This design was run with modified .lib files in place of the original ASAP7 PDK's. Gate delays, capacitances and power were changed (see the excerpt below), so these are not the results of the original ASAP7. The PDK's .lef, .gds and wire RC files are unchanged.

--- src/rtl/dffs_refill_ctrl.sv ---
// Refill controller feeding the DFF-based masked dual-port array: collects a critical-word-first line
// and commits it through the bulk write port. Define DFFS_REFILL_STREAM_EN to write each beat as it arrives.
module dffs_refill_ctrl #(
    parameter int SIZE = 2,
    parameter int WLEN = 32
) (
    input  logic                         CLK,
    input  logic                         RST,
    input  logic                         REQ_VALID,
    output logic                         REQ_READY,
    input  logic [SIZE-1:0]              REQ_FIRST,
    input  logic                         BEAT_VALID,
    output logic                         BEAT_READY,
    input  logic [WLEN-1:0]              BEAT_DATA,
    input  logic                         BEAT_ERR,
    output logic                         CRIT_VALID,
    output logic [WLEN-1:0]              CRIT_DATA,
    output logic [(2**SIZE)-1:0]         WENB,
    output logic [WLEN*(2**SIZE)-1:0]    DB,
    output logic [(2**SIZE)-1:0]         MASK,
    output logic                         DONE,
    output logic                         ERR,
    output logic                         BUSY
);

    localparam int WORDS = 2**SIZE;

    localparam logic [1:0] IDLE   = 2'd0;
    localparam logic [1:0] FILL   = 2'd1;
    localparam logic [1:0] COMMIT = 2'd2;

    logic [1:0]      state;
    logic [SIZE-1:0] ptr;
    logic [SIZE-1:0] cnt;
    logic            err_flag;

    // Handshake readies come straight from the state register, so no output sees an input combinationally.
    assign REQ_READY  = (state == IDLE);
    assign BEAT_READY = (state == FILL);
    assign BUSY       = (state != IDLE);

`ifndef DFFS_REFILL_STREAM_EN
    logic [WLEN*WORDS-1:0] staging;
    logic [WLEN*WORDS-1:0] next_line;

    // Line image including the beat being accepted this cycle, so the last beat commits without an extra cycle.
    always_comb begin
        next_line = staging;
        next_line[int'(ptr)*WLEN +: WLEN] = BEAT_DATA;
    end
`endif

    // NOTE: all state here is sequential and updated with non-blocking assignments so every register samples pre-edge values.
    always_ff @(posedge CLK or negedge RST) begin
        if (!RST) begin
            state      <= IDLE;
            ptr        <= '0;
            cnt        <= '0;
            err_flag   <= 1'b0;
            CRIT_VALID <= 1'b0;
            CRIT_DATA  <= '0;
            WENB       <= '1;
            MASK       <= '0;
            DB         <= '0;
            DONE       <= 1'b0;
            ERR        <= 1'b0;
`ifndef DFFS_REFILL_STREAM_EN
            // NOTE: the staging buffer is reset on purpose so an aborted refill leaves no stale words behind.
            staging    <= '0;
`endif
        end else begin
            CRIT_VALID <= 1'b0;
            DONE       <= 1'b0;
            ERR        <= 1'b0;
            WENB       <= '1;
            MASK       <= '0;
            case (state)
                IDLE: begin
                    if (REQ_VALID) begin
                        ptr      <= REQ_FIRST;
                        cnt      <= '0;
                        err_flag <= 1'b0;
                        state    <= FILL;
                    end
                end
                FILL: begin
                    if (BEAT_VALID) begin
                        ptr      <= ptr + 1'b1;
                        cnt      <= cnt + 1'b1;
                        err_flag <= err_flag | BEAT_ERR;
                        if (cnt == '0) begin
                            CRIT_VALID <= 1'b1;
                            CRIT_DATA  <= BEAT_DATA;
                        end
`ifdef DFFS_REFILL_STREAM_EN
                        WENB[ptr]                      <= 1'b0;
                        MASK[ptr]                      <= 1'b1;
                        DB[int'(ptr)*WLEN +: WLEN]     <= BEAT_DATA;
`else
                        staging <= next_line;
`endif
                        if (&cnt) begin
                            state <= COMMIT;
                            DONE  <= 1'b1;
                            ERR   <= err_flag | BEAT_ERR;
`ifndef DFFS_REFILL_STREAM_EN
                            // An errored line is dropped whole; DB keeps its previous image.
                            if (!(err_flag | BEAT_ERR)) begin
                                WENB <= '0;
                                MASK <= '1;
                                DB   <= next_line;
                            end
`endif
                        end
                    end
                end
                COMMIT: begin
                    state <= IDLE;
                end
                default: begin
                    state <= IDLE;
                end
            endcase
        end
    end

endmodule

--- config.mk ---
export PLATFORM = asap7
export DESIGN_NAME = dffs_refill_ctrl
export DESIGN_NICKNAME = d
export VERILOG_FILES = /design/src/rtl/dffs_refill_ctrl.sv
export SDC_FILE = /design/constraint.sdc
export NUM_CORES = 1
export LEC_CHECK = 0
export ABC_AREA = 1
export BUFFER_PORTS_ARGS = -buffer_cell BUFx2_ASAP7_75t_R
export CAP_MARGIN = 20
export CORE_MARGIN = 2
export CORE_UTILIZATION = 55
export CORNER = WC
export DETAILED_ROUTE_END_ITERATION = 7
export HOLD_SLACK_MARGIN = 5.0
export PLACE_DENSITY = 0.77
export SLEW_MARGIN = 0
export SYNTH_ARGS = -nofsm -noshare
export SYNTH_HDL_FRONTEND = slang
export SYNTH_SLANG_ARGS = --single-unit
export WC_NLDM_LIB_FILES = /design/modified/asap7sc7p5t_AO_RVT_SS_nldm_211120.lib /design/modified/asap7sc7p5t_INVBUF_RVT_SS_nldm_220122.lib /design/modified/asap7sc7p5t_OA_RVT_SS_nldm_211120.lib /design/modified/asap7sc7p5t_SIMPLE_RVT_SS_nldm_211120.lib /design/modified/asap7sc7p5t_SEQ_RVT_SS_nldm_220123.lib
--- constraint.sdc ---
# times in ps, capacitances in fF
create_clock -name CLK -period 280 [get_ports CLK]
set_input_delay 56 -clock CLK [delete_from_list [all_inputs] [get_ports CLK]]
set_output_delay 56 -clock CLK [all_outputs]
set_load 2 [all_outputs]
--- asap7_excerpts/config.mk ---
# Excerpt of asap7/config.mk
# The design's config.mk overrides what is set with ?=.
export DONT_USE_CELLS          = *x1p*_ASAP7* *xp*_ASAP7*
export DONT_USE_CELLS          += SDF* ICG*
export PLACE_DENSITY ?= 0.60
export MIN_ROUTING_LAYER       ?= M2
export MIN_CLK_ROUTING_LAYER   ?= M4
export MAX_ROUTING_LAYER       ?= M7
--- asap7_excerpts/tech.lef ---
# Excerpt of asap7/lef/asap7_tech_1x_201209.lef
LAYER M1
  TYPE ROUTING ;
  DIRECTION VERTICAL ;
  PITCH 0.036 ;
  WIDTH 0.018 ;
END M1
LAYER M2
  TYPE ROUTING ;
  DIRECTION HORIZONTAL ;
  WIDTH 0.018 ;
  PITCH 0.045 0.036 ;
END M2
LAYER M3
  TYPE ROUTING ;
  DIRECTION VERTICAL ;
  PITCH 0.036 ;
  WIDTH 0.018 ;
END M3
LAYER M4
  TYPE ROUTING ;
  DIRECTION HORIZONTAL ;
  PITCH 0.048 ;
  WIDTH 0.024 ;
END M4
LAYER M5
  TYPE ROUTING ;
  DIRECTION VERTICAL ;
  PITCH 0.048 ;
  WIDTH 0.024 ;
END M5
LAYER M6
  TYPE ROUTING ;
  DIRECTION HORIZONTAL ;
  PITCH 0.064 ;
  WIDTH 0.032 ;
END M6
LAYER M7
  TYPE ROUTING ;
  DIRECTION VERTICAL ;
  PITCH 0.064 ;
  WIDTH 0.032 ;
  TYPE ROUTING ;
  DIRECTION VERTICAL ;
END M7
# Excerpt of asap7/lef/asap7sc7p5t_28_R_1x_220121a.lef
SITE asap7sc7p5t
  CLASS CORE ;
  SIZE 0.054 BY 0.270 ;
END asap7sc7p5t
--- asap7_excerpts/setRC.tcl ---
# Excerpt of asap7/setRC.tcl
# kohm/um and fF/um, for estimates until the routed wires are extracted.
set_layer_rc -layer M2 -resistance 4.62311E-02 -capacitance 1.84542E-01
set_layer_rc -layer M3 -resistance 3.63251E-02 -capacitance 1.53955E-01
set_layer_rc -layer M4 -resistance 2.03083E-02 -capacitance 1.89434E-01
set_layer_rc -layer M5 -resistance 1.93005E-02 -capacitance 1.71593E-01
set_layer_rc -layer M6 -resistance 1.18619E-02 -capacitance 1.76146E-01
set_layer_rc -layer M7 -resistance 1.25311E-02 -capacitance 1.47030E-01
set_wire_rc -signal -resistance 3.23151E-02 -capacitance 1.73323E-01
set_wire_rc -clock -resistance 5.13971E-02 -capacitance 1.44549E-01
--- asap7_excerpts/modified/cells.lib ---
/* Modified .lib (not the original ASAP7 values) */
/* Excerpt of the modified library that the flow read. It holds, for a selection of cell families,
   the type with the most total area after synthesis of run 1. It also covers part of the worst
   setup path after layout of run 1. Delay tables are given for some arcs of that path, cut to the
   rows and columns near its slews and loads. Further tables are examples, with their first few
   index points only. Units and nominal conditions, the same in each file, are given once.
   Everything else is left out. */
/* /design/modified/asap7sc7p5t_AO_RVT_SS_nldm_211120.lib (modified) */
library (asap7sc7p5t_AO_RVT_SS_nldm_211120) {
  delay_model : table_lookup;
  capacitive_load_unit (1,ff);
  leakage_power_unit : "1pW";
  time_unit : "1ps";
  voltage_unit : "1V";
  nom_voltage : 0.63;
  lu_table_template (delay_template_7x7_x1) {
    variable_1 : input_net_transition;
    variable_2 : total_output_net_capacitance;
  }
  power_lut_template (power_template_7x7_x1) {
    variable_1 : input_transition_time;
    variable_2 : total_output_net_capacitance;
  }
  cell (AO21x1_ASAP7_75t_R) {
    area : 0.08748;
    leakage_power () {
      value : 797.785;
    }
    pin (Y) {
      direction : output;
      function : "(A1 * A2) + (B)";
      timing () {
        related_pin : "A1";
        timing_sense : positive_unate;
        timing_type : combinational;
        cell_rise (delay_template_7x7_x1) {
          index_1 ("5, 10");
          index_2 ("0.72, 1.44, 2.88");
          values ( \
            "14.2276, 17.2552, 22.8331", \
            "14.9557, 17.985, 23.5622" \
          );
        }
      }
      internal_power () {
        related_pin : "B";
        when : "(!A1 * !A2)";
        rise_power (power_template_7x7_x1) {
          index_1 ("5, 10");
          index_2 ("0.72, 1.44, 2.88");
          values ( \
            "0.0817417, 0.0844232, 0.0864725", \
            "0.0793739, 0.0821592, 0.0844022" \
          );
        }
      }
    }
    pin (A1) {
      direction : input;
      capacitance : 0.442475;
      rise_capacitance : 0.442475;
      fall_capacitance : 0.436072;
    }
    pin (A2) {
      direction : input;
      capacitance : 0.454297;
      rise_capacitance : 0.454092;
      fall_capacitance : 0.454297;
    }
    pin (B) {
      direction : input;
      capacitance : 0.455061;
      rise_capacitance : 0.451793;
      fall_capacitance : 0.455061;
    }
  }
}
/* /design/modified/asap7sc7p5t_INVBUF_RVT_SS_nldm_220122.lib (modified) */
library (asap7sc7p5t_INVBUF_RVT_SS_nldm_211120) {
  lu_table_template (delay_template_7x7_x1) {
    variable_1 : input_net_transition;
    variable_2 : total_output_net_capacitance;
  }
  cell (BUFx24_ASAP7_75t_R) {
    area : 0.4374;
    pin (Y) {
      direction : output;
      function : "A";
      timing () {
        related_pin : "A";
        timing_sense : positive_unate;
        timing_type : combinational;
        cell_rise (delay_template_7x7_x1) {
          index_1 ("20, 40, 80");
          index_2 ("46.08, 92.16, 184.32");
          values ( \
            "26.3801, 34.3748, 49.6768", \
            "30.4726, 38.455, 53.7492", \
            "37.4629, 45.4661, 60.7581" \
          );
        }
      }
    }
    pin (A) {
      direction : input;
      capacitance : 2.3605;
      rise_capacitance : 2.3605;
      fall_capacitance : 2.35759;
    }
  }
  cell (BUFx4f_ASAP7_75t_R) {
    area : 0.11664;
    leakage_power () {
      value : 2451.68;
    }
    pin (Y) {
      direction : output;
      function : "A";
    }
    pin (A) {
      direction : input;
      capacitance : 1.0245;
      rise_capacitance : 1.0245;
      fall_capacitance : 1.02364;
    }
  }
  cell (INVx1_ASAP7_75t_R) {
    area : 0.04374;
    leakage_power () {
      value : 480.867;
    }
    pin (Y) {
      direction : output;
      function : "!A";
      timing () {
        related_pin : "A";
        timing_sense : negative_unate;
        timing_type : combinational;
        cell_rise (delay_template_7x7_x1) {
          index_1 ("5, 10");
          index_2 ("0.72, 1.44");
          values ( \
            "6.55778, 9.65138", \
            "7.72563, 10.8406" \
          );
        }
      }
    }
    pin (A) {
      direction : input;
      capacitance : 0.659793;
      rise_capacitance : 0.659793;
      fall_capacitance : 0.659048;
    }
  }
}
/* /design/modified/asap7sc7p5t_OA_RVT_SS_nldm_211120.lib (modified) */
library (asap7sc7p5t_OA_RVT_SS_nldm_211120) {
  lu_table_template (delay_template_7x7_x1) {
    variable_1 : input_net_transition;
    variable_2 : total_output_net_capacitance;
  }
  cell (OAI21x1_ASAP7_75t_R) {
    area : 0.11664;
    leakage_power () {
      value : 1126.43;
    }
    pin (Y) {
      direction : output;
      function : "(!A1 * !A2) + (!B)";
      timing () {
        related_pin : "A1";
        timing_sense : negative_unate;
        timing_type : combinational;
        cell_rise (delay_template_7x7_x1) {
          index_1 ("5, 10");
          index_2 ("0.72, 1.44");
          values ( \
            "10.5785, 13.8518", \
            "11.566, 14.8238" \
          );
        }
      }
    }
    pin (A1) {
      direction : input;
      capacitance : 0.925416;
      rise_capacitance : 0.925416;
      fall_capacitance : 0.916632;
    }
    pin (A2) {
      direction : input;
      capacitance : 0.78693;
      rise_capacitance : 0.78693;
      fall_capacitance : 0.785249;
    }
    pin (B) {
      direction : input;
      capacitance : 1.0508;
      rise_capacitance : 1.04998;
      fall_capacitance : 1.0508;
    }
  }
}
/* /design/modified/asap7sc7p5t_SIMPLE_RVT_SS_nldm_211120.lib (modified) */
library (asap7sc7p5t_SIMPLE_RVT_SS_nldm_211120) {
  lu_table_template (delay_template_7x7_x1) {
    variable_1 : input_net_transition;
    variable_2 : total_output_net_capacitance;
  }
  power_lut_template (power_template_7x7_x1) {
    variable_1 : input_transition_time;
    variable_2 : total_output_net_capacitance;
  }
  cell (AND2x2_ASAP7_75t_R) {
    area : 0.08748;
    leakage_power () {
      value : 1106.65;
    }
    pin (Y) {
      direction : output;
      function : "(A * B)";
      timing () {
        related_pin : "A";
        timing_sense : positive_unate;
        timing_type : combinational;
        cell_rise (delay_template_7x7_x1) {
          index_1 ("5, 10");
          index_2 ("1.44, 2.88");
          values ( \
            "20.1154, 24.1488", \
            "21.1291, 25.1605" \
          );
        }
      }
    }
    pin (A) {
      direction : input;
      capacitance : 0.349047;
      rise_capacitance : 0.349047;
      fall_capacitance : 0.34098;
    }
    pin (B) {
      direction : input;
      capacitance : 0.382503;
      rise_capacitance : 0.382113;
      fall_capacitance : 0.382503;
    }
  }
  cell (NAND2x1_ASAP7_75t_R) {
    area : 0.08748;
    leakage_power () {
      value : 673.134;
    }
    pin (Y) {
      direction : output;
      function : "(!A) + (!B)";
      timing () {
        related_pin : "A";
        timing_sense : negative_unate;
        timing_type : combinational;
        cell_rise (delay_template_7x7_x1) {
          index_1 ("20, 40");
          index_2 ("0.72, 1.44");
          values ( \
            "10.974, 13.5652", \
            "14.6055, 17.5732" \
          );
        }
      }
      internal_power () {
        related_pin : "B";
        rise_power (power_template_7x7_x1) {
          index_1 ("5, 10, 20");
          index_2 ("0.72, 1.44, 2.88");
          values ( \
            "0.126964, 0.130935, 0.133824", \
            "0.121749, 0.126722, 0.130166", \
            "0.1177, 0.120383, 0.125403" \
          );
        }
      }
    }
    pin (A) {
      direction : input;
      capacitance : 0.860156;
      rise_capacitance : 0.860156;
      fall_capacitance : 0.829951;
    }
    pin (B) {
      direction : input;
      capacitance : 0.859733;
      rise_capacitance : 0.859647;
      fall_capacitance : 0.859733;
    }
  }
  cell (NOR2x1_ASAP7_75t_R) {
    area : 0.08748;
    leakage_power () {
      value : 689.79;
    }
    pin (Y) {
      direction : output;
      function : "(!A * !B)";
    }
    pin (A) {
      direction : input;
      capacitance : 0.855587;
      rise_capacitance : 0.830914;
      fall_capacitance : 0.855587;
    }
    pin (B) {
      direction : input;
      capacitance : 0.869645;
      rise_capacitance : 0.869645;
      fall_capacitance : 0.868077;
    }
  }
  cell (NOR3x1_ASAP7_75t_R) {
    area : 0.16038;
    pin (Y) {
      direction : output;
      function : "(!A * !B * !C)";
      timing () {
        related_pin : "A";
        timing_sense : negative_unate;
        timing_type : combinational;
        cell_rise (delay_template_7x7_x1) {
          index_1 ("5, 10, 20");
          index_2 ("1.44, 2.88, 5.76");
          values ( \
            "10.2914, 15.4413, 25.6141", \
            "10.9062, 16.084, 26.3396", \
            "12.2623, 17.4975, 27.7399" \
          );
        }
      }
    }
    pin (A) {
      direction : input;
      capacitance : 1.12535;
      rise_capacitance : 1.12535;
      fall_capacitance : 1.12107;
    }
    pin (B) {
      direction : input;
      capacitance : 1.09086;
      rise_capacitance : 1.05816;
      fall_capacitance : 1.09086;
    }
    pin (C) {
      direction : input;
      capacitance : 1.0498;
      rise_capacitance : 1.01069;
      fall_capacitance : 1.0498;
    }
  }
  cell (TIEHIx1_ASAP7_75t_R) {
    area : 0.04374;
    leakage_power () {
      value : 0.440123;
    }
    pin (H) {
      direction : output;
      function : "1";
    }
  }
  cell (XNOR2x2_ASAP7_75t_R) {
    area : 0.16038;
    leakage_power () {
      value : 1246.38;
    }
    pin (Y) {
      direction : output;
      function : "(A * B) + (!A * !B)";
      timing () {
        related_pin : "A";
        timing_sense : positive_unate;
        timing_type : combinational;
        when : "B";
        cell_rise (delay_template_7x7_x1) {
          index_1 ("5, 10");
          index_2 ("1.44, 2.88");
          values ( \
            "16.7575, 19.8501", \
            "17.4529, 20.5466" \
          );
        }
      }
    }
    pin (A) {
      direction : input;
      capacitance : 0.721753;
      rise_capacitance : 0.721102;
      fall_capacitance : 0.721753;
    }
    pin (B) {
      direction : input;
      capacitance : 0.687033;
      rise_capacitance : 0.687033;
      fall_capacitance : 0.618918;
    }
  }
}
/* /design/modified/asap7sc7p5t_SEQ_RVT_SS_nldm_220123.lib (modified) */
library (asap7sc7p5t_SEQ_RVT_SS_nldm_220123) {
  lu_table_template (delay_template_7x7) {
    variable_1 : input_net_transition;
    variable_2 : total_output_net_capacitance;
  }
  power_lut_template (passive_power_template_7x1) {
    variable_1 : input_transition_time;
  }
  cell (DFFASRHQNx1_ASAP7_75t_R) {
    area : 0.37908;
    leakage_power () {
      value : 2362.59;
    }
    pin (QN) {
      direction : output;
      function : "IQN";
      timing () {
        related_pin : "CLK";
        timing_sense : non_unate;
        timing_type : rising_edge;
        cell_fall (delay_template_7x7) {
          index_1 ("5, 10, 20, 40");
          index_2 ("2.88, 5.76");
          values ( \
            "72.7258, 87.1108", \
            "74.025, 88.4002", \
            "76.6031, 90.9846", \
            "81.4429, 95.8146" \
          );
        }
      }
    }
    pin (CLK) {
      direction : input;
      capacitance : 0.442662;
      rise_capacitance : 0.442662;
      fall_capacitance : 0.442064;
      internal_power () {
        when : "(!D * !RESETN * !SETN * !QN)";
        rise_power (passive_power_template_7x1) {
          index_1 ("5, 10, 20");
          values ( \
            "0.112502, 0.111669, 0.110349" \
          );
        }
      }
    }
    pin (D) {
      direction : input;
      capacitance : 0.538367;
      rise_capacitance : 0.538367;
      fall_capacitance : 0.532127;
    }
    pin (RESETN) {
      direction : input;
      capacitance : 0.718106;
      rise_capacitance : 0.718106;
      fall_capacitance : 0.715087;
    }
    pin (SETN) {
      direction : input;
      capacitance : 1.04694;
      rise_capacitance : 1.04694;
      fall_capacitance : 1.04642;
    }
    ff (IQN,IQNN) {
      clear : "!SETN";
      clocked_on : "CLK";
      next_state : "!D";
      preset : "!RESETN";
    }
  }
}
(results with the modified .lib)
-- After elaboration in Yosys (flattened, before gate mapping)
Index checks and enable logic that the tools add are counted.
- bits in registers: 306
- latch bits: 0
- bits in writable memories: 0
- memory bits (read-only): 0
- output and inout port bits: 174
- logic and storage cells: 64
- memories: 0
- add/subtract/negate cells: 3
- $mul: 0
- div/mod/pow operators: 0
- order comparisons: 0
- equal/unequal tests: 4
- shift-type cells: 2
- muxes and demuxes: 31
- bitwise operators: 2
- reductions and logical operators: 10
- operators with widths (kind ; number):
    128-bit bitwise mux ; 1
    32-bit by 33-bit variable shift with 128-bit output, first input constant ; 1
    32-bit by 33-bit indexed part select with 128-bit output ; 1
    7-bit negation with 33-bit output ; 1
    4-bit two-way mux ; 8
    2-bit two-way mux ; 7
    2-bit case mux with 2 select lines ; 3
    1-bit two-way mux ; 11
    3-bit AND reduction ; 3
    5-bit AND reduction ; 1
    2-bit by 1-bit adder with 2-bit output, second input constant ; 2
    2-bit zero test ; 2
    2-bit != test, second input constant ; 2
    2-bit AND reduction ; 2
    2-bit nonzero test ; 2
    2-bit by 1-bit == test with 1-bit output, second input constant ; 1
    2-bit by 1-bit != test with 1-bit output, second input constant ; 1
    1-bit case mux with 2 select lines ; 1
    1-bit NOT ; 1
    1-bit bitwise OR ; 1

-- Depth between registers and ports, before layout
Gate-level depths: netlist of run 1.
- word-level depth: 5
- gate-level depth with buffers: 8
- depth with buffers taken out: 6

-- Worst setup path after synthesis of run 1
No wires, ideal clock.
- kind: flip-flop to flip-flop
- from: register state[0]
- to: register CRIT_DATA[30]
- data arrival time: 193.6 ps
- required time: 257.3 ps
- path slack: 63.7 ps
- stages on the path, launching flop included: 8
- clock period less this slack: 216.3 ps
- cells stage by stage: DFFASRHQNx1 INVx3 NAND2x2 NOR2x2 BUFx12f BUFx4f AO21x1 NAND2x2
- longest elaborated chain between the ends: 2
- ends and longest elaborated chain (what ; RTL line ; RTL):
    start, declared ; 32 ; logic [1:0] state;
    start signal, assigned ; 56 ; state <= IDLE;
    start signal, assigned ; 83 ; state <= FILL;
    start signal, assigned ; 103 ; state <= COMMIT;
    2-bit by 1-bit == test with 1-bit output ; 77 ; case (state)
    3-bit AND reduction (no line) ; - ;
    end signal, assigned ; 61 ; CRIT_DATA <= '0;
    end signal, assigned ; 93 ; CRIT_DATA <= BEAT_DATA;
    end, declared ; 17 ; output logic [WLEN-1:0] CRIT_DATA,
No other way between the ends.
A chain may end at the register's enable or synchronous reset.

-- Worst setup path after layout of run 1
- from: register cnt[0]
- to: register DB[45]
- longest elaborated chain between the ends: 1
- ends and longest elaborated chain (what ; RTL line ; RTL):
    start, declared ; 34 ; logic [SIZE-1:0] cnt;
    start signal, assigned ; 89 ; cnt <= cnt + 1'b1;
    5-bit AND reduction (no line) ; - ;
    end signal, assigned ; 111 ; DB <= next_line;
    end, declared ; 19 ; output logic [WLEN*(2**SIZE)-1:0] DB,
No other way between the ends.

-- The excerpt's cells in the synthesized netlist of run 1
- instances and area (library cell ; number ; total area (sq um)):
    DFFASRHQNx1 ; 300 ; 113.724
    NAND2x1 ; 593 ; 51.876
    AO21x1 ; 209 ; 18.283
    NOR2x1 ; 165 ; 14.434
    INVx1 ; 171 ; 7.480
    OAI21x1 ; 35 ; 4.082
    BUFx4f ; 33 ; 3.849
    NOR3x1 ; 2 ; 0.321
    XNOR2x2 ; 1 ; 0.160
    AND2x2 ; 1 ; 0.087
    TIEHIx1 ; 1 ; 0.044
    types not in the excerpt (14) ; 166 ; 19.216
    all cells ; 1677 ; 233.557

-- Cell delays on the worst setup path of the routed design of run 1
With extracted wires. A load is pins plus wire; the timer also models wire resistance, so a delay can differ from the table's value at that load.
- kind: flip-flop to flip-flop
- launch clock arrival: 72.2 ps
- arcs (library cell ; pins ; edges ; input wire delay (ps) ; input slew (ps) ; output load (fF) ; arc delay (ps)):
    DFFASRHQNx1 ; CLK -> QN ; rise -> fall ; 0.0 ; 12.9 ; 4.96 ; 85.0
    NOR2x1 ; B -> Y ; fall -> rise ; 0.3 ; 58.3 ; 1.82 ; 18.2
    NAND2x1 ; B -> Y ; rise -> fall ; 0.1 ; 24.0 ; 3.10 ; 13.9
    NOR3x1 ; A -> Y ; fall -> rise ; 0.2 ; 19.4 ; 4.84 ; 24.2
    BUFx24 ; A -> Y ; rise -> rise ; 0.3 ; 44.8 ; 77.16 ; 26.9
    NAND2x1 ; B -> Y ; rise -> fall ; 45.5 ; 143.6 ; 0.94 ; 16.2
    NAND2x1 ; A -> Y ; fall -> rise ; 0.1 ; 20.5 ; 0.65 ; 10.8
- data arrival time: 313.9 ps
- required time: 326.6 ps
- path slack: 12.7 ps

(results with the modified .lib)
==> results of run 1 <==
state kept, by name, indices dropped and copies added, names as in the netlist, 2 cells and up:
register and count:
cnt 2, DB 128, state 2, ptr 2
staging 128, CRIT_DATA 32
kinds of logic after synthesis:
group | after synthesis | share of synthesized area [%]
DFF | 300 | 48.7
buffers and inverters | 279 | 8.03
xor gates and xnor gates | 1 | 0.0687
and+or+nand+nor | 802 | 31.2
other | 1 | 0.0187
AOI/OAI and AO/OA | 294 | 12.0
cells in the final DEF, fill, tap and decap left out, types with 2 or more instances in the layout:
master / count
NAND2x1: 593
DFFASRHQNx1: 300
TIEHIx1: 300
BUFx2: 237
AO21x1: 209
INVx1: 171
NOR2x1: 165
BUFx8: 41
OAI21x1: 35
AOI21x1: 34
NAND2x2: 33
AO21x2: 15
BUFx5: 8
BUFx6f: 7
BUFx3: 6
NOR2x2: 5
BUFx4: 5
BUFx10: 4
BUFx24: 4
INVx2: 3
INVx3: 3
NOR3x1: 2
NAND3x1: 2
power groups by stage:
stage / logic (W) / registers [W] / clock network, W
floorplan: 0.00169 / 0.000952 / 0
global placement: 0.00200 / 0.000978 / 0
detailed placement: 0.00203 / 0.000986 / 0
CTS: 0.00204 / 0.000984 / 0.000644
global route: 0.00216 / 0.00100 / 0.000680
finish: 0.00204 / 0.000982 / 0.000640
per-layer routing:
| metal | vias to the layer above | GRT usage, % | wire [um] |
|---|---|---|---|
| M6 | 0 | 0 | 0 |
| M1 | 5745 | - | - |
| M3 | 1157 | 20.7 | 2590 |
| M2 | 8810 | 24.5 | 1820 |
| M4 | 181 | 4.45 | 825 |
| M5 | 2 | 2.23 | 181 |
| M7 | - | 0 | 0 |
worst max path at each step:
stage,end,cells after the start,slack [ps],from
floorplan,CRIT_DATA[30]$_DFFE_PN0P_,7,64,state[0]$_DFFE_PN0P_
global placement,staging[72]$_DFFE_PN0P_,5,48,state[0]$_DFFE_PN0P_
detailed placement,DB[37]$_DFFE_PN0P_,7,46,state[1]$_DFFE_PN0P_
CTS,BEAT_READY,3,4,state[1]$_DFFE_PN0P_
global route,CRIT_DATA[12]$_DFFE_PN0P_,6,6,state[1]$_DFFE_PN0P_
finish,DB[45]$_DFFE_PN0P_,6,13,cnt[0]$_DFFE_PN0P_
area by class of cell:
type | instances | share of cell area (%)
multi-input combinational | 1097 | 37.4
timing repair buffer | 254 | 7.98
sequential | 300 | 42.1
inverter | 175 | 2.87
clock inverter | 2 | 0.0486
tap | 150 | 1.62
clock buffer | 58 | 3.13
tie | 300 | 4.86
Yosys cell counts, drive strengths merged:
cell type	count
OAI21	35
AND2	1
AO22	1
NOR2	170
XNOR2	1
BUF	104
DFFASRHQN	300
NAND3	3
AOI21	34
INV	175
NAND2	626
NOR3	2
TIEHI	1
AO21	224
worst max-delay path: cells and delay by family, from the launching register on:
| kind | cells | cell delay [ps] |
|---|---|---|
| and+or+nand+nor | 5 | 83 |
| buffers and inverters | 1 | 27 |
| DFF | 1 | 85 |
stage by stage:
step	worst slack [ps]	hold WS, ps	total power (W)
2_1_floorplan	63.7	26.0	0.00264
3_3_place_gp	47.6	59.8	0.00298
3_5_place_dp	45.5	60.5	0.00302
4_1_cts	3.97	6.06	0.00367
5_1_grt	6.25	5.20	0.00384
6_report	12.7	11.1	0.00366
timing repair:
item	in CTS	in global routing
hold buffers	4	1
setup buffers	0	2
endpoints found under the setup margin	0	3
resized for setup	0	0
endpoints found under the hold margin	45	1
==> out/metrics.cfg, run 1 <==
[flow_run]
maxCapViolCount = 0

[synthesis]
ys_ff_latch = 300
ys_types = 25
synth_area_leaders = DFFASRHQNx1 (49%), NAND2x1 (22%), AO21x1 (7.8%), NOR2x1 (6.2%), INVx1 (3.2%)
avgSynthCellArea_um2 = 0.139
synth_top_area_cell = DFFASRHQNx1
synth_area_um2 = 234
yosysTopAreaCellShare_pct = 48.7
syn_inst = 1677
synth_warnings = 1
ys_seq_area_share_pct = 48.7

[min_path]
whs_path_depth = 5
hp-start = REQ_FIRST[0]
hold_path.class = in2reg
holdPathEnd = ptr[0]$_DFFE_PN0P_

[grt]
grt_pass1_wl_um = 8170
grt_pass1_vias = 14133
grt_overflow = 0
grt_max_degree = 110
grtUsageTotal_pct = 10.6

[cells_and_area]
fin_util_pct = 65.0
final_nets = 2204
regArea_um2 = 114
drive_above_1_share_pct = 17.2
final_cells = 2336
multiInputGateArea_um2 = 101
n_antenna_cell = 0
fill_cells = 2257
synthToLayoutAreaGrowth_pct = 15.7
fin_area_um2 = 270

[critical_path]
cp_max_fo = 72
reg2reg_slack_ps = 13
critical-path-max-stage-delay_ps = 85
r2r-start = cnt[0]$_DFFE_PN0P_
crit_path_end_kind = flip-flop
r2r_end = DB[45]$_DFFE_PN0P_
worst_path_max_delay_cell = DFFASRHQNx1
worstSetupPathType = reg2reg
crit_chain = NOR2x1 > NAND2x1 > NOR3x1 > BUFx24 > NAND2x1 > NAND2x1
required_ps = 327
crit_arrival_ps = 314
cpMostUsedCell = NAND2x1
reg2reg_depth = 6
setup.worst_path.start_class = flip-flop

[sta]
fmax_mhz = 3740
slew_violations = 0
min_period_ps = 267
max_slew_margin_pct = 42.0
worst_pin_slew_ps = 186
rsz0062_at_grt = false
fin_crit_sh_pct = 95.5
setup_viol_count_final = 0
fin_tns_setup_ps = 0
final_hold_viol_count = 0
skew_ps = 7.56

[clocking]
cts_sinks = 300
insertion_delay_ps = 74
cts_buffers = 37
cts_tree = built
clk_pin_slew_ps = 14
h-tree-depth = 2
clock-root-buffer = BUFx4
cts_buffer_depth = 3

[floorplanning]
dieArea_um2 = 606
fp.dieH_um = 24.6
die_w_um = 24.6
fp-row-count = 75
coreArea_um2 = 416
ios = 213
initial_core_util_pct = 56.2

[drt]
drc = 0
drtPass1Iterations = 4
wl_per_cell_um = 2.32
wirelength_um = 5420
ant_nets = 0
vias = 15895
drtIter0Drc = 400
vias_per_cell = 6.80

[power]
p_leak_nw = 1530
pwr-share-seq_pct = 26.8
powerDensity_nw_per_um2 = 13600
max-vdd-ir-drop_uv = 7020
p_sw_w = 0.00186
p_int_w = 0.00179
clockPowerShare_pct = 17.5
p_sw_share_pct = 50.9
power_frac_comb_pct = 55.7

[placement]
placedCellCount = 2269
io_buffers = 212
placed_cell_area_um2 = 261
dpl.hpwl_um = 3750
gp_congestion = 0.561

[status]
status = finished clean

Power figures use the tool's default switching activity.
==> run 2: changes to the inputs <==
--- a/config.mk
+++ b/config.mk
@@ -5,7 +5,6 @@
 export SDC_FILE = /design/constraint.sdc
 export NUM_CORES = 1
 export LEC_CHECK = 0
-export ABC_AREA = 1
 export BUFFER_PORTS_ARGS = -buffer_cell BUFx2_ASAP7_75t_R
 export CAP_MARGIN = 20
 export CORE_MARGIN = 2
@@ -13,7 +12,7 @@
 export CORNER = WC
 export DETAILED_ROUTE_END_ITERATION = 7
 export HOLD_SLACK_MARGIN = 5.0
-export PLACE_DENSITY = 0.77
+export PLACE_DENSITY = 0.78
 export SLEW_MARGIN = 0
 export SYNTH_ARGS = -nofsm -noshare
 export SYNTH_HDL_FRONTEND = slang
==> constraint.sdc (replaced) <==
# times in ps, capacitances in fF
create_clock -name CLK -period 280 [get_ports CLK]
set_input_delay 42 -clock CLK [delete_from_list [all_inputs] [get_ports CLK]]
set_output_delay 42 -clock CLK [all_outputs]
set_load 2 [all_outputs]
(results with the modified .lib)
==> out/metrics.cfg, run 2 <==
[placement]
pre_cts_ws_ps = 2.60
io_buffers = 212
gp_congestion = 0.570
placedCellCount = 2114
dpl.hpwl_um = 3340

[synthesis]
synthTopCellsByCount = DFFASRHQNx1 (300), INVx1 (240), AO21x1 (223), NAND2x1 (199), OA21x2 (197)
synth_warnings = 1
synth_compound_area_share_pct = 19.1
synthFlopType = DFFASRHQNx1
yosysMostFrequentCell = DFFASRHQNx1
ys_types = 29
synth_comb_area_leader = compound AO/OA/AOI/OAI gates
synth_area_leaders = DFFASRHQNx1 (53%), OA21x2 (9.5%), AO21x1 (9.2%), NAND2x1 (8.2%), NOR2x1 (5.4%)
syn_inst = 1520
synthXorXnorAreaFrac_pct = 0
synth_top_area_cell = DFFASRHQNx1
ys_seq_area_share_pct = 53.5
avgSynthCellArea_um2 = 0.140
ys_ff_latch = 300
synth_area_um2 = 213
synth-simple-area-share_pct = 18.5
async_reset_ff_share_pct = 100
synth_fa_ha_area_share_pct = 0
yosysTopAreaCellShare_pct = 53.5

[critical_path]
critPathBufInv = 3
reg2reg_slack_ps = 3
cpMostUsedCell = BUFx2
crit_path_end_kind = flip-flop
worst_path_max_delay_cell = DFFASRHQNx1
crit_family = simple AND/OR/NAND/NOR gates
r2r-start = cnt[0]$_DFFE_PN0P_
crit_chain = BUFx2 > BUFx2 > NOR2x1 > NAND2x1 > OR4x1 > BUFx6f > OA21x2
r2r_end = DB[37]$_DFFE_PN0P_
critical-path-max-stage-delay_ps = 61
required_ps = 342
critPathLaunch = cnt[0]$_DFFE_PN0P_
crit_arrival_ps = 339
cp_max_fo = 64
setup.worst_path.start_class = flip-flop
crit_cells = 7
worstSetupPathType = reg2reg
reg2reg_depth = 7

[drt]
drtIter0Drc = 435
drtPass1Iterations = 6
wl_per_cell_um = 2.19
drc = 0
wirelength_um = 4880
ant_nets = 0
vias = 15087
vias_per_cell = 6.77

[floorplanning]
fp-row-count = 72
die_w_um = 23.7
initial_core_util_pct = 55.8
coreArea_um2 = 381
fp.dieH_um = 23.7
ios = 213
dieArea_um2 = 560

[cells_and_area]
final_cell_mix = DFFASRHQNx1 (300), TIEHIx1 (300), BUFx2 (289)
n_antenna_cell = 0
drive_above_1_share_pct = 29.4
fill_cells = 1995
regArea_um2 = 114
final_cells = 2228
top_regs = DB (128), staging (128), CRIT_DATA (32)
final_nets = 2099
synthToLayoutAreaGrowth_pct = 20.9
multiInputGateArea_um2 = 79.9

[flow_run]
maxCapViolCount = 0

[sta]
final_hold_viol_count = 0
fin_tns_setup_ps = 0
worst_pin_slew_ps = 175
max_slew_margin_pct = 45.2
setup_ws_ps = 2.68
min_period_ps = 277
rsz0062_at_grt = false
setup_viol_count_final = 0
fin_crit_sh_pct = 99.0
slew_violations = 0
skew_ps = 4.24
fmax_mhz = 3610

[clocking]
cts_sinks = 300
insertion_delay_ps = 70
h-tree-depth = 2
cts_tree = built
cts_buffers = 36
clk_pin_slew_ps = 13
cts_buffer_depth = 3
clock-root-buffer = BUFx4

[power]
p_leak_nw = 1460
powerDensity_nw_per_um2 = 15000
max-vdd-ir-drop_uv = 6060

[min_path]
whs_path_depth = 3
hold_path.class = in2reg
holdPathEnd = CRIT_DATA[18]$_DFFE_PN0P_
hp-start = BEAT_DATA[18]

[grt]
grt_overflow = 0
grt_pass1_wl_um = 7530
grt_max_degree = 65
grtUsageTotal_pct = 10.2
grt_pass1_vias = 13512

[status]
status = finished clean

==> run 2: cell families (layout without fill, tap and decap cells) <==
logic type	after synthesis	in the layout
AND/OR/NAND/NOR	446	446
flip-flops	300	300
buffers and inverters	346	611
other	1	300
AO/OA/AOI/OAI	427	427
==> run 2: cell type report <==
| cell class | count | share of cell area (%) |
|---|---|---|
| inverter | 240 | 4.09 |
| multi-input combinational | 873 | 31.1 |
| clock buffer | 62 | 3.64 |
| tie | 300 | 5.10 |
| tap | 144 | 1.63 |
| sequential | 300 | 44.2 |
| timing repair buffer | 309 | 10.2 |
==> run 2: per-stage QoR <==
step                      util, %  hold slack (ps)  instance area, um^2  total power, W
after detailed placement     63.9             49.4                  244         0.00317
after global routing         67.5             5.39                  257         0.00404
final                        67.5             10.3                  257         0.00386
after global placement       63.9             49.3                  244         0.00314
after CTS                    67.2             5.09                  256         0.00386
after floorplan                 -             12.0                  226         0.00273
==> run 2: worst reg2reg max path, delay by kind of cell, from the launching register on <==
kind / cells / stage delay [ps]
simple gates: 3 / 83
buf+inv: 3 / 61
flops: 1 / 61
compound gates: 1 / 64
==> run 2: power by group <==
group / internal, W / switching (W)
logic: 0.000994 / 0.00102
clock network: 0.000317 / 0.000350
registers: 0.000867 / 0.000302
==> run 2: worst max-delay path by stage <==
| stage | endpoint |
|---|---|
| 2_1_floorplan | DB[70]$_DFFE_PN0P_ |
| 3_3_place_gp | DB[87]$_DFFE_PN0P_ |
| 3_5_place_dp | DB[88]$_DFFE_PN0P_ |
| 4_1_cts | DB[71]$_DFFE_PN0P_ |
| 5_1_grt | DB[12]$_DFFE_PN0P_ |
| 6_report | DB[37]$_DFFE_PN0P_ |
==> run 2: per-layer routing <==
metal,global-route usage (%),routed length (um),vias to the layer above
M3,20.8,2380,1122
M2,23.7,1660,8263
M4,3.38,658,161
M5,2.36,177,2
M7,0,0,-
M1,-,-,5539
M6,0,2,0
==> run 2: repair_timing <==
item / in CTS / in global routing
setup buffers: 0 / 7
setup endpoints to repair: 24 / 36
hold buffers: 40 / 5
hold endpoints to repair: 206 / 7
pin swaps: 1 / 0
gates resized for setup: 3 / 4
